**src/rtl/tx_word_serializer.sv**
```systemverilog
// rtl/tx_word_serializer.sv - 32-bit word to 8-bit OSERDES byte serializer with idle fill, training and bit-slip
// Optional macro TX_PRBS_TRAIN_EN: training sends PRBS7 instead of TRAIN_BYTE.
module tx_word_serializer #(
  parameter logic [31:0] IDLE_WORD  = 32'hACACACAC,
  parameter logic [7:0]  TRAIN_BYTE = 8'hF0,
  parameter int          CNT_WIDTH  = 16
) (
  input  logic                 clk160,
  input  logic                 reset,
  input  logic [31:0]          s_data,
  input  logic                 s_valid,
  output logic                 s_ready,
  input  logic                 train_mode,
  input  logic [2:0]           bit_slip,
  output logic [7:0]           tx_byte,
  output logic                 word_strobe,
  output logic                 in_training,
  output logic [CNT_WIDTH-1:0] words_sent,
  output logic [CNT_WIDTH-1:0] idles_sent,
  input  logic                 reset_counters
);

  typedef enum logic [1:0] {IDLE, DATA, TRAIN} state_t;

  state_t      state, state_next;
  logic [1:0]  byte_cnt;
  logic [31:0] shift_reg;
  logic        boundary;
  logic [7:0]  pre_byte;
  logic [7:0]  train_byte;
  logic [7:0]  cur_byte;
  logic [7:0]  prev_byte;
  logic [15:0] slipped;
  logic        strobe_d1;
  logic        train_d1;
  logic        word_inc;
  logic        idle_inc;

  assign boundary = (byte_cnt == 2'd3);
  assign s_ready  = boundary && !train_mode && !reset;

  always_comb begin
    state_next = state;
    if (boundary) begin
      if (train_mode)   state_next = TRAIN;
      else if (s_valid) state_next = DATA;
      else              state_next = IDLE;
    end
  end

  always_ff @(posedge clk160) begin
    if (reset) begin
      state     <= IDLE;
      byte_cnt  <= 2'd0;
      shift_reg <= IDLE_WORD;
    end else begin
      state    <= state_next;
      byte_cnt <= byte_cnt + 2'd1;
      if (boundary)
        shift_reg <= (state_next == DATA) ? s_data : IDLE_WORD;
      else
        shift_reg <= {shift_reg[23:0], 8'h00};
    end
  end

`ifdef TX_PRBS_TRAIN_EN
  logic [6:0] lfsr;
  logic [6:0] lfsr_next;
  logic [6:0] lfsr_work;

  // Eight PRBS7 steps per byte clock; the oldest bit lands in tx bit 7.
  always_comb begin
    lfsr_work  = lfsr;
    train_byte = 8'h00;
    for (int i = 0; i < 8; i++) begin
      train_byte[7-i] = lfsr_work[6];
      lfsr_work       = {lfsr_work[5:0], lfsr_work[6] ^ lfsr_work[5]};
    end
    lfsr_next = lfsr_work;
  end

  always_ff @(posedge clk160) begin
    if (reset)
      lfsr <= 7'h7F;
    else if (boundary && state_next == TRAIN && state != TRAIN)
      lfsr <= 7'h7F;
    else if (state == TRAIN)
      lfsr <= lfsr_next;
  end
`else
  assign train_byte = TRAIN_BYTE;
`endif

  assign pre_byte = (state == TRAIN) ? train_byte : shift_reg[31:24];
  assign slipped  = {prev_byte, cur_byte} >> bit_slip;

  // Output pipeline: pre_byte -> cur_byte -> tx_byte; frame flags follow the same two stages.
  always_ff @(posedge clk160) begin
    if (reset) begin
      cur_byte    <= 8'h00;
      prev_byte   <= 8'h00;
      tx_byte     <= 8'h00;
      strobe_d1   <= 1'b0;
      word_strobe <= 1'b0;
      train_d1    <= 1'b0;
      in_training <= 1'b0;
    end else begin
      cur_byte    <= pre_byte;
      prev_byte   <= cur_byte;
      tx_byte     <= slipped[7:0];
      strobe_d1   <= (byte_cnt == 2'd0);
      word_strobe <= strobe_d1;
      train_d1    <= (state == TRAIN);
      in_training <= train_d1;
    end
  end

  assign word_inc = boundary && (state_next == DATA);
  assign idle_inc = boundary && (state_next == IDLE);

  always_ff @(posedge clk160) begin
    if (reset || reset_counters) begin
      words_sent <= '0;
      idles_sent <= '0;
    end else begin
      if (word_inc && words_sent != {CNT_WIDTH{1'b1}})
        words_sent <= words_sent + 1'b1;
      if (idle_inc && idles_sent != {CNT_WIDTH{1'b1}})
        idles_sent <= idles_sent + 1'b1;
    end
  end

endmodule

```
**config.mk**
```make
export PLATFORM = ihp-sg13g2
export DESIGN_NAME = tx_word_serializer
export DESIGN_NICKNAME = d
export VERILOG_FILES = /design/src/rtl/tx_word_serializer.sv
export SDC_FILE = /design/constraint.sdc
export NUM_CORES = 1
export LEC_CHECK = 0
export ABC_CLOCK_PERIOD_IN_PS = 1400
export BUFFER_PORTS_ARGS = -buffer_cell sg13g2_buf_2
export CAP_MARGIN = 20
export CORE_MARGIN = 20
export CORE_UTILIZATION = 40
export DETAILED_ROUTE_END_ITERATION = 16
export PLACE_DENSITY = 0.71
export SLEW_MARGIN = 20
export SYNTH_ARGS = -nofsm -noshare
export SYNTH_HDL_FRONTEND = slang
export SYNTH_SLANG_ARGS = --single-unit
```
**constraint.sdc**
```tcl
create_clock -name clk160 -period 1.4 [get_ports clk160]
set_input_delay 0.28 -clock clk160 [delete_from_list [all_inputs] [get_ports clk160]]
set_output_delay 0.28 -clock clk160 [all_outputs]
set_load 0.01 [all_outputs]
```
==> impl_metrics.tcl, run 1 <==
set metrics [dict create \
    grtUsageTotal 0.0624 \
    antenna_found_initial 0 \
    path_clk_slew_ns 0.03 \
    p_leak_nw 644 \
    crit_slowest_cell "dfrbpq_1" \
    setup_viol 0 \
    largest_register_ff_count 32 \
    critPathTopFamily "buffers and inverters" \
    clock_sinks 95 \
    synth_cells 445 \
    max_freq_ghz 0.779 \
    grt-ovfl-total 0 \
    clockBufferDepth 2 \
    synth_top_area_share 0.571 \
    startpoint_type "flip-flop" \
    cts_setup_buffers 0 \
    holdWs_ns 0.133 \
    cp.arrival_ns 1.00 \
    gp_congestion 0.521 \
    synth_simple_gate_area_share 0.195 \
    tap_cells 0 \
    coreArea_mm2 0.0199 \
    tightest_slew_ns 0.334 \
    min_to "shift_reg[0]" \
    avgViaCountPerCell 5.39 \
    postCtsHoldBufs 0 \
    drc_errors 0 \
    fillers 1139 \
    layout-drive-gt1-share 0.164 \
    synthMuxAreaShare 0.0792 \
    grt_max_degree 17 \
    drt_pass1_iterations 4 \
    post-route-min-period_ns 1.28 \
    violations "max-fanout violations" \
    grt_pass1_vias 3643 \
    worstPathCellList "nand2_2, buf_1, nor3_1, buf_2" \
    die_w_um 183 \
    whs_path_depth 2 \
    powerDensity_mw_per_mm2 621 \
    ys_top_cells_by_area "dfrbpq_1 (57%), mux2_1 (5.1%), inv_1 (3.7%), a22oi_1 (3.3%), mux4_1 (2.8%)" \
    wire_per_inst_um 22.7 \
    slew_headroom 0.867 \
    hold_viol_final 0 \
    end_kind "output pin" \
    grt_first_pass_wirelength_mm 23.8 \
    synth.distinct_cells 34 \
    critPathRequiredTime_ns 1.12 \
    path_buf_inv 2 \
    vias 3543 \
    start_util 0.409 \
    rsz0062_at_grt "no" \
    htree_levels 4 \
    syn_avg_cell_area_um2 18.3 \
    cts-buffers-inserted 17 \
    fp-row-count 37 \
    die_area_mm2 0.0334 \
    synth_top_cell_by_area "dfrbpq_1" \
    antennaDiodeCount 0 \
    cts_resized 0 \
    io_pins 83 \
    cp.depth 4 \
    p_total_mw 6.48 \
    synth_compound_area_frac 0.0871 \
    cts-root-buf "buf_8" \
    ys_warn_count 1 \
    area_growth_pct 28.1 \
    status "complete, but fails checks" \
    worstHoldPathType "in2reg" \
    synthXorXnorAreaFrac 0.00178 \
    portBuffers 82 \
    wl_mm 14.9 \
    synth_comb_area_leader "simple AND/OR/NAND/NOR gates" \
    dr.first_iter.drc_count 178 \
    r2r_end "idles_sent[8]" \
    finalNetCount 698 \
    post-route-period-util 0.917 \
    ys_seq_area_frac 0.571 \
    dpl.hpwl_mm 11.7 \
    critPathKind "reg2out" \
    reg2reg_depth 5 \
    vdd_drop_max_v 0.0101 \
    die_h_um 183 \
    reg2reg_from "idles_sent[0]" \
    skew_ns 0.00616 \
    holdCritStartpoint "s_data[0]" \
    drv_fanout 1 \
    crit_path_max_incr_delay_ns 0.23 \
    ant_nets 0 \
    ys_seq_elements 95 \
    cts_tree "built" \
    clk_latency_ns 0.29 \
    synth_area_mm2 0.00815 \
    r2r_setup_slack_ns 0.16 \
    drv_cap 0 \
    ys.flop_type "dfrbpq_1" \
    critPathMaxFanout 6 \
    maxSlewViolCount 0 \
    setup_tns_ns 0 \
]
synth_stat cells (5+ instances only):
cell and count:
a21oi_1 24, a221oi_1 5, a22oi_1 25, and2_1 20, and3_1 5, and4_1 6, buf_1 15, buf_2 11
dfrbpq_1 95, inv_1 55, mux2_1 23, mux4_1 6, nand2_1 13, nand2b_1 8, nand3_1 15, nand4_1 17
nor2_1 25, nor2b_1 19, nor3_1 18, nor4_1 6, o21ai_1 15
cells by family (layout without fill, tap and decap cells):
group	Yosys count	after routing
AO/OA/AOI/OAI	70	70
XOR/XNOR	1	1
buffers and inverters	83	201
flip-flops	95	95
multiplexers	29	29
other	1	95
AND/OR/NAND/NOR	166	166
layout by cell type, fill, tap and decap left out, types with 17 or more instances in the layout:
cell type and n:
nor3_1 18, nor2b_1 19, buf_2 84, buf_1 42, mux2_1 23, a22oi_1 25, dfrbpq_1 95, and2_1 20
tiehi 95, nand4_1 17, a21oi_1 24, nor2_1 25, inv_1 56
where the power goes:
part / internal [mW] / switching, mW / total [mW]
Combinational: 0.123 / 0.137 / 0.260
Sequential: 3.71 / 0.0180 / 3.73
Clock: 1.71 / 0.783 / 2.49
Total: 5.55 / 0.937 / 6.48
stage by stage:
step	instances	instance area [um^2]	setup WS (ns)	utilization
5_1_grt	657	10400	0.0244	0.524
2_1_floorplan	539	8840	0.216	-
3_5_place_dp	638	9680	0.0546	0.485
4_1_cts	656	10400	0.0613	0.523
3_3_place_gp	638	9680	0.123	0.485
6_report	657	10400	0.116	0.524
how the worst max path moves through the flow:
stage	slack, ns	to	from
2_1_floorplan	0.22	idles_sent[12]	idles_sent[0]
3_3_place_gp	0.12	idles_sent[8]	train_mode
3_5_place_dp	0.05	idles_sent[8]	train_mode
4_1_cts	0.06	idles_sent[8]	idles_sent[0]
5_1_grt	0.02	s_ready	byte_cnt[0]
6_report	0.12	s_ready	byte_cnt[0]
per-layer routing:
metal / vias up / routed length [um] / GRT usage
Metal1: 1954 / - / -
Metal2: 1517 / 8670 / 0.169
Metal3: 72 / 5940 / 0.0894
Metal4: 0 / 298 / 0.000540
Metal5: - / 0 / 0
area by class of cell:
type,count,area (um^2),share of cell area
multi-input cells,266,2960,0.284
clock inverters,1,5.44,0.000521
inverters,56,307,0.0293
repair buffers,127,1080,0.103
tie cells,95,689,0.0660
clock buffers,17,749,0.0717
flip-flops and latches,95,4650,0.445
Note: power is estimated with default switching activity, not from simulation.
==> run 2: changes to the inputs <==
--- a/config.mk
+++ b/config.mk
@@ -12,6 +12,7 @@
 export CORE_UTILIZATION = 40
 export DETAILED_ROUTE_END_ITERATION = 16
 export PLACE_DENSITY = 0.71
+export RECOVER_POWER = 50
 export SLEW_MARGIN = 20
 export SYNTH_ARGS = -nofsm -noshare
 export SYNTH_HDL_FRONTEND = slang
==> run 2 against run 1 <==
Compared with the run above: the flow still finishes with violations (max-fanout violations); maximum frequency rose by 0.20%; first-iteration DRC count rose by 15%; clock power barely moved.
==> impl_metrics.tcl, run 2 (synthesis results as in run 1) <==
set metrics [dict create \
    grt-ovfl-total 0 \
    cts_setup_buffers 0 \
    critPathMaxFanout 6 \
    vias 3556 \
    cp.arrival_ns 1.00 \
    finalNetCount 698 \
    fp-row-count 37 \
    slew_headroom 0.863 \
    dr.first_iter.drc_count 204 \
    place_ws_ns 0.0546 \
    tap_cells 0 \
    postCtsHoldBufs 0 \
    cts_resized 0 \
    skew_ns 0.00574 \
    p_leak_nw 643 \
    powerDensity_mw_per_mm2 624 \
    r2r_end "idles_sent[8]" \
    coreArea_mm2 0.0199 \
    htree_levels 4 \
    wl_mm 14.9 \
    tightest_slew_ns 0.342 \
    critPathKind "reg2out" \
    cts-root-buf "buf_8" \
    antennaDiodeCount 0 \
    maxSlewViolCount 0 \
    start_util 0.409 \
    setup_viol 0 \
    clk_latency_ns 0.29 \
    drt_pass1_iterations 4 \
    die_w_um 183 \
    vdd_drop_max_v 0.0101 \
    post-route-min-period_ns 1.28 \
    cts-buffers-inserted 17 \
    drv_cap 0 \
    grt_max_degree 17 \
    final_cell_mix "dfrbpq_1 (95), tiehi (95), buf_1 (77)" \
    post-route-period-util 0.916 \
    gp_congestion 0.521 \
    worstPathCellList "nand2_2, buf_1, nor3_1, buf_2" \
    hold_viol_final 0 \
    holdWs_ns 0.134 \
    die_area_mm2 0.0334 \
    io_pins 83 \
    drv_fanout 1 \
    cts_tree "built" \
    die_h_um 183 \
    worstHoldPathType "in2reg" \
    max_freq_ghz 0.780 \
    crit_slowest_cell "dfrbpq_1" \
    drc_errors 0 \
    whs_path_depth 2 \
    clock_sinks 95 \
    status "complete, but fails checks" \
    portBuffers 82 \
    rsz0062_at_grt "no" \
    crit_path_max_incr_delay_ns 0.23 \
    startpoint "byte_cnt[0]" \
    startpoint_type "flip-flop" \
    layout-drive-gt1-share 0.111 \
    reg2reg_from "idles_sent[0]" \
    wl_metal2_mm 8.55 \
    min_to "shift_reg[0]" \
    wire_per_inst_um 22.6 \
    largest_register_ff_count 32 \
    antenna_found_initial 0 \
    setup_ws_ns 0.118 \
    metal4_length_um 388 \
    violations "max-fanout violations" \
    wl_metal3_mm 5.93 \
    grt_first_pass_wirelength_mm 23.8 \
    r2r_setup_slack_ns 0.15 \
    setup_tns_ns 0 \
    grtUsageTotal 0.0624 \
    avgViaCountPerCell 5.41 \
    clockBufferDepth 2 \
    area_growth_pct 27.4 \
    critPathRequiredTime_ns 1.12 \
    dpl.hpwl_mm 11.7 \
    grt_pass1_vias 3643 \
    holdCritStartpoint "s_data[0]" \
    end_kind "output pin" \
    reg2reg_depth 5 \
    ant_nets 0 \
    path_clk_slew_ns 0.03 \
]
[run 2: changes by cell type in the layout (fill, tap and decap cells not counted)]
cell   change
buf_1     +35
buf_2     -35
[run 2: worst max path at each step]
stage                           endpoint  slack (ns)  depth (start not counted)
after CTS                  idles_sent[8]        0.06                          4
after detailed placement   idles_sent[8]        0.05                          5
final                            s_ready        0.12                          4
after global routing             s_ready        0.02                          4
after floorplan           idles_sent[12]        0.22                          6
after global placement     idles_sent[8]        0.12                          5
[run 2: area by class of cell]
type	count	area [um^2]
clock buffers	17	749
inverters	56	307
multi-input cells	266	2960
flip-flops and latches	95	4650
clock inverters	1	5.44
repair buffers	127	1020
fillers	1161	9550
tie cells	95	689
[run 2: power by group]
part,switching [mW],internal [mW]
combinational,0.137,0.120
clock,0.783,1.71
sequential,0.0177,3.71
total,0.937,5.54
[run 2: per-stage QoR]
step | utilization | area (um^2) | total power, mW | cells
6_report | 0.521 | 10400 | 6.48 | 657
5_1_grt | 0.521 | 10400 | 6.67 | 657
4_1_cts | 0.523 | 10400 | 6.54 | 656
3_5_place_dp | 0.485 | 9680 | 4.02 | 638
3_3_place_gp | 0.485 | 9680 | 4.01 | 638
2_1_floorplan | - | 8840 | 3.93 | 539
[run 2: layer usage]
metal | global-route usage | vias up | share of wire
Metal2 | 0.169 | 1530 | 0.57
Metal1 | - | 1952 | -
Metal4 | 0.000540 | 0 | 0.026
Metal3 | 0.0894 | 74 | 0.40
Metal5 | 0 | - | 0
[run 2: critical path: cells and delay by family, from the launching register on]
family	cells	cell delay, ns
buf+inv	2	0.26
simple gates	2	0.22
flops	1	0.23
==> run 3: changes to the inputs <==
--- a/config.mk
+++ b/config.mk
@@ -9,9 +9,9 @@
 export BUFFER_PORTS_ARGS = -buffer_cell sg13g2_buf_2
 export CAP_MARGIN = 20
 export CORE_MARGIN = 20
-export CORE_UTILIZATION = 40
+export CORE_UTILIZATION = 50
 export DETAILED_ROUTE_END_ITERATION = 16
-export PLACE_DENSITY = 0.71
+export PLACE_DENSITY = 0.84
 export RECOVER_POWER = 50
 export SLEW_MARGIN = 20
 export SYNTH_ARGS = -nofsm -noshare
==> run 3 against run 2 <==
Compared with the run above: first-iteration DRC count up 13%; clock skew about the same; clock power decreased by 40%; combinational power about the same; largest cell class unchanged; the run still ends with max-fanout violations unresolved; highest routed layer is now Metal5; cell count shrank 1.2%; maximum frequency fell by 3.6%.
==> impl_metrics.tcl, run 3 (synthesis results as in run 1) <==
set metrics [dict create \
    status "complete, but fails checks" \
    violations "max-fanout violations" \
    max_freq_ghz 0.752 \
    clockBufferDepth 2 \
    setup_viol 0 \
    grt_max_degree 17 \
    finalNetCount 690 \
    gp_congestion 0.531 \
    power_frac_comb 0.047 \
    metal4_length_um 473 \
    grt-ovfl-total 0 \
    cts-buffers-inserted 17 \
    p_leak_nw 411 \
    wl_metal2_mm 8.18 \
    post-route-min-period_ns 1.33 \
    cts_tree "built" \
    holdCritStartpoint "s_data[1]" \
    dpl.hpwl_mm 11.3 \
    drc_errors 0 \
    htree_levels 4 \
    slew_headroom 0.871 \
    grtUsagemetal3 0.0994 \
    grt_first_pass_wirelength_mm 22.6 \
    cp.arrival_ns 1.50 \
    die_area_mm2 0.0281 \
    layout-drive-gt1-share 0.125 \
    antennaDiodeCount 0 \
    p_clk_frac 0.272 \
    use_metal4 0.00113 \
    r2r_end "idles_sent[14]" \
    area_growth_pct 22.4 \
    hold_viol_final 0 \
    seq_power_share 0.681 \
    power_switching_share 0.143 \
    multi_input_comb_area_mm2 0.00297 \
    reg2reg_from "idles_sent[0]" \
    post-route-period-util 0.950 \
    drt_pass1_iterations 4 \
    portBuffers 82 \
    powerDensity_mw_per_mm2 548 \
    grt_pass1_vias 3555 \
    drv_cap 0 \
    place_ws_ns 0.0671 \
    clock_sinks 95 \
    vdd_drop_max_v 0.00643 \
    start_util 0.514 \
    grtUsagemetal2 0.191 \
    register_area_mm2 0.00465 \
    antenna_found_initial 0 \
    end_kind "flip-flop" \
    holdWs_ns 0.0985 \
    wire_per_inst_um 22.0 \
    wl_metal3_mm 5.63 \
    drv_fanout 1 \
    r2r_setup_slack_ns 0.07 \
    finish.utilization 0.629 \
    cts-root-buf "buf_4" \
    avgViaCountPerCell 5.50 \
    critPathMaxFanout 7 \
    coreArea_mm2 0.0159 \
    setup_ws_ns 0.0702 \
    grtUsageTotal 0.0699 \
    power_switching_uw 781 \
    critPathRequiredTime_ns 1.57 \
    io_pins 83 \
    ant_nets 0 \
    skew_ns 0.00585 \
    die_w_um 168 \
    wl_mm 14.3 \
    busiest_layer "Metal2" \
    min_to "shift_reg[1]" \
    maxSlewViolCount 0 \
    tightest_slew_ns 0.322 \
    worstHoldPathType "in2reg" \
    critPathKind "reg2reg" \
    p_int_mw 4.69 \
    startpoint_type "flip-flop" \
    largest_register_ff_count 32 \
    clk_latency_ns 0.33 \
    die_h_um 168 \
    fp-row-count 33 \
    dr.first_iter.drc_count 231 \
    path_clk_slew_ns 0.03 \
    tap_cells 0 \
    reg2reg_depth 5 \
    final_cell_mix "dfrbpq_1 (95), tiehi (95), buf_1 (64)" \
    fillers 838 \
    vias 3571 \
    whs_path_depth 2 \
]
-- run 3: cell types whose count changed in the layout (fill, tap and decap cells not counted), sizes merged --
cell  delta
buf      -8
-- run 3: layout make-up --
type / instances / share of cell area
clock buffer: 17 / 0.0393
timing repair buffer: 119 / 0.0965
tie: 95 / 0.0691
sequential: 95 / 0.466
clock inverter: 1 / 0.000545
inverter: 56 / 0.0307
multi-input combinational: 266 / 0.297
-- run 3: through the flow --
| stage | setup TNS (ns) | total power [mW] | cell area [um^2] | std cells |
|---|---|---|---|---|
| after floorplan | 0 | 3.93 | 8840 | 539 |
| after global placement | 0 | 4.01 | 9620 | 629 |
| after detailed placement | 0 | 4.02 | 9620 | 629 |
| after CTS | 0 | 5.51 | 10000 | 647 |
| after global routing | -0.0227 | 5.63 | 9980 | 649 |
| final | 0 | 5.47 | 9980 | 649 |
-- run 3: repair_timing --
item | in CTS | in global routing
resized for setup | 0 | 3
hold buffers | 0 | 0
setup buffers | 0 | 2
setup endpoints to repair | 0 | 1
-- run 3: worst max-delay path by stage --
stage                                end  slack, ns           from
after floorplan           idles_sent[12]       0.22  idles_sent[0]
after global placement     idles_sent[9]        0.1     train_mode
after detailed placement   idles_sent[8]       0.07     train_mode
after CTS                 idles_sent[14]       0.06  idles_sent[0]
after global routing       idles_sent[7]      -0.02  idles_sent[3]
final                     idles_sent[14]       0.07  idles_sent[0]
-- run 3: metal layers --
layer,part of all wire,vias up
Metal1,-,1929
Metal2,0.57,1519
Metal3,0.39,121
Metal4,0.033,2
Metal5,0.0017,-
-- run 3: worst max-delay path, cell delays in order (launching register included) --
cell	delay (ns)
dfrbpq_1	0.24
and4_2	0.22
and4_2	0.23
buf_1	0.11
nand4_1	0.15
a221oi_1	0.22
-- run 3: power groups by stage --
stage | registers, mW | logic, mW | clock network, mW
2_1_floorplan | 3.76 | 0.168 | 0
3_3_place_gp | 3.76 | 0.249 | 0
3_5_place_dp | 3.76 | 0.257 | 0
4_1_cts | 3.72 | 0.258 | 1.53
5_1_grt | 3.72 | 0.287 | 1.62
6_report | 3.72 | 0.257 | 1.49
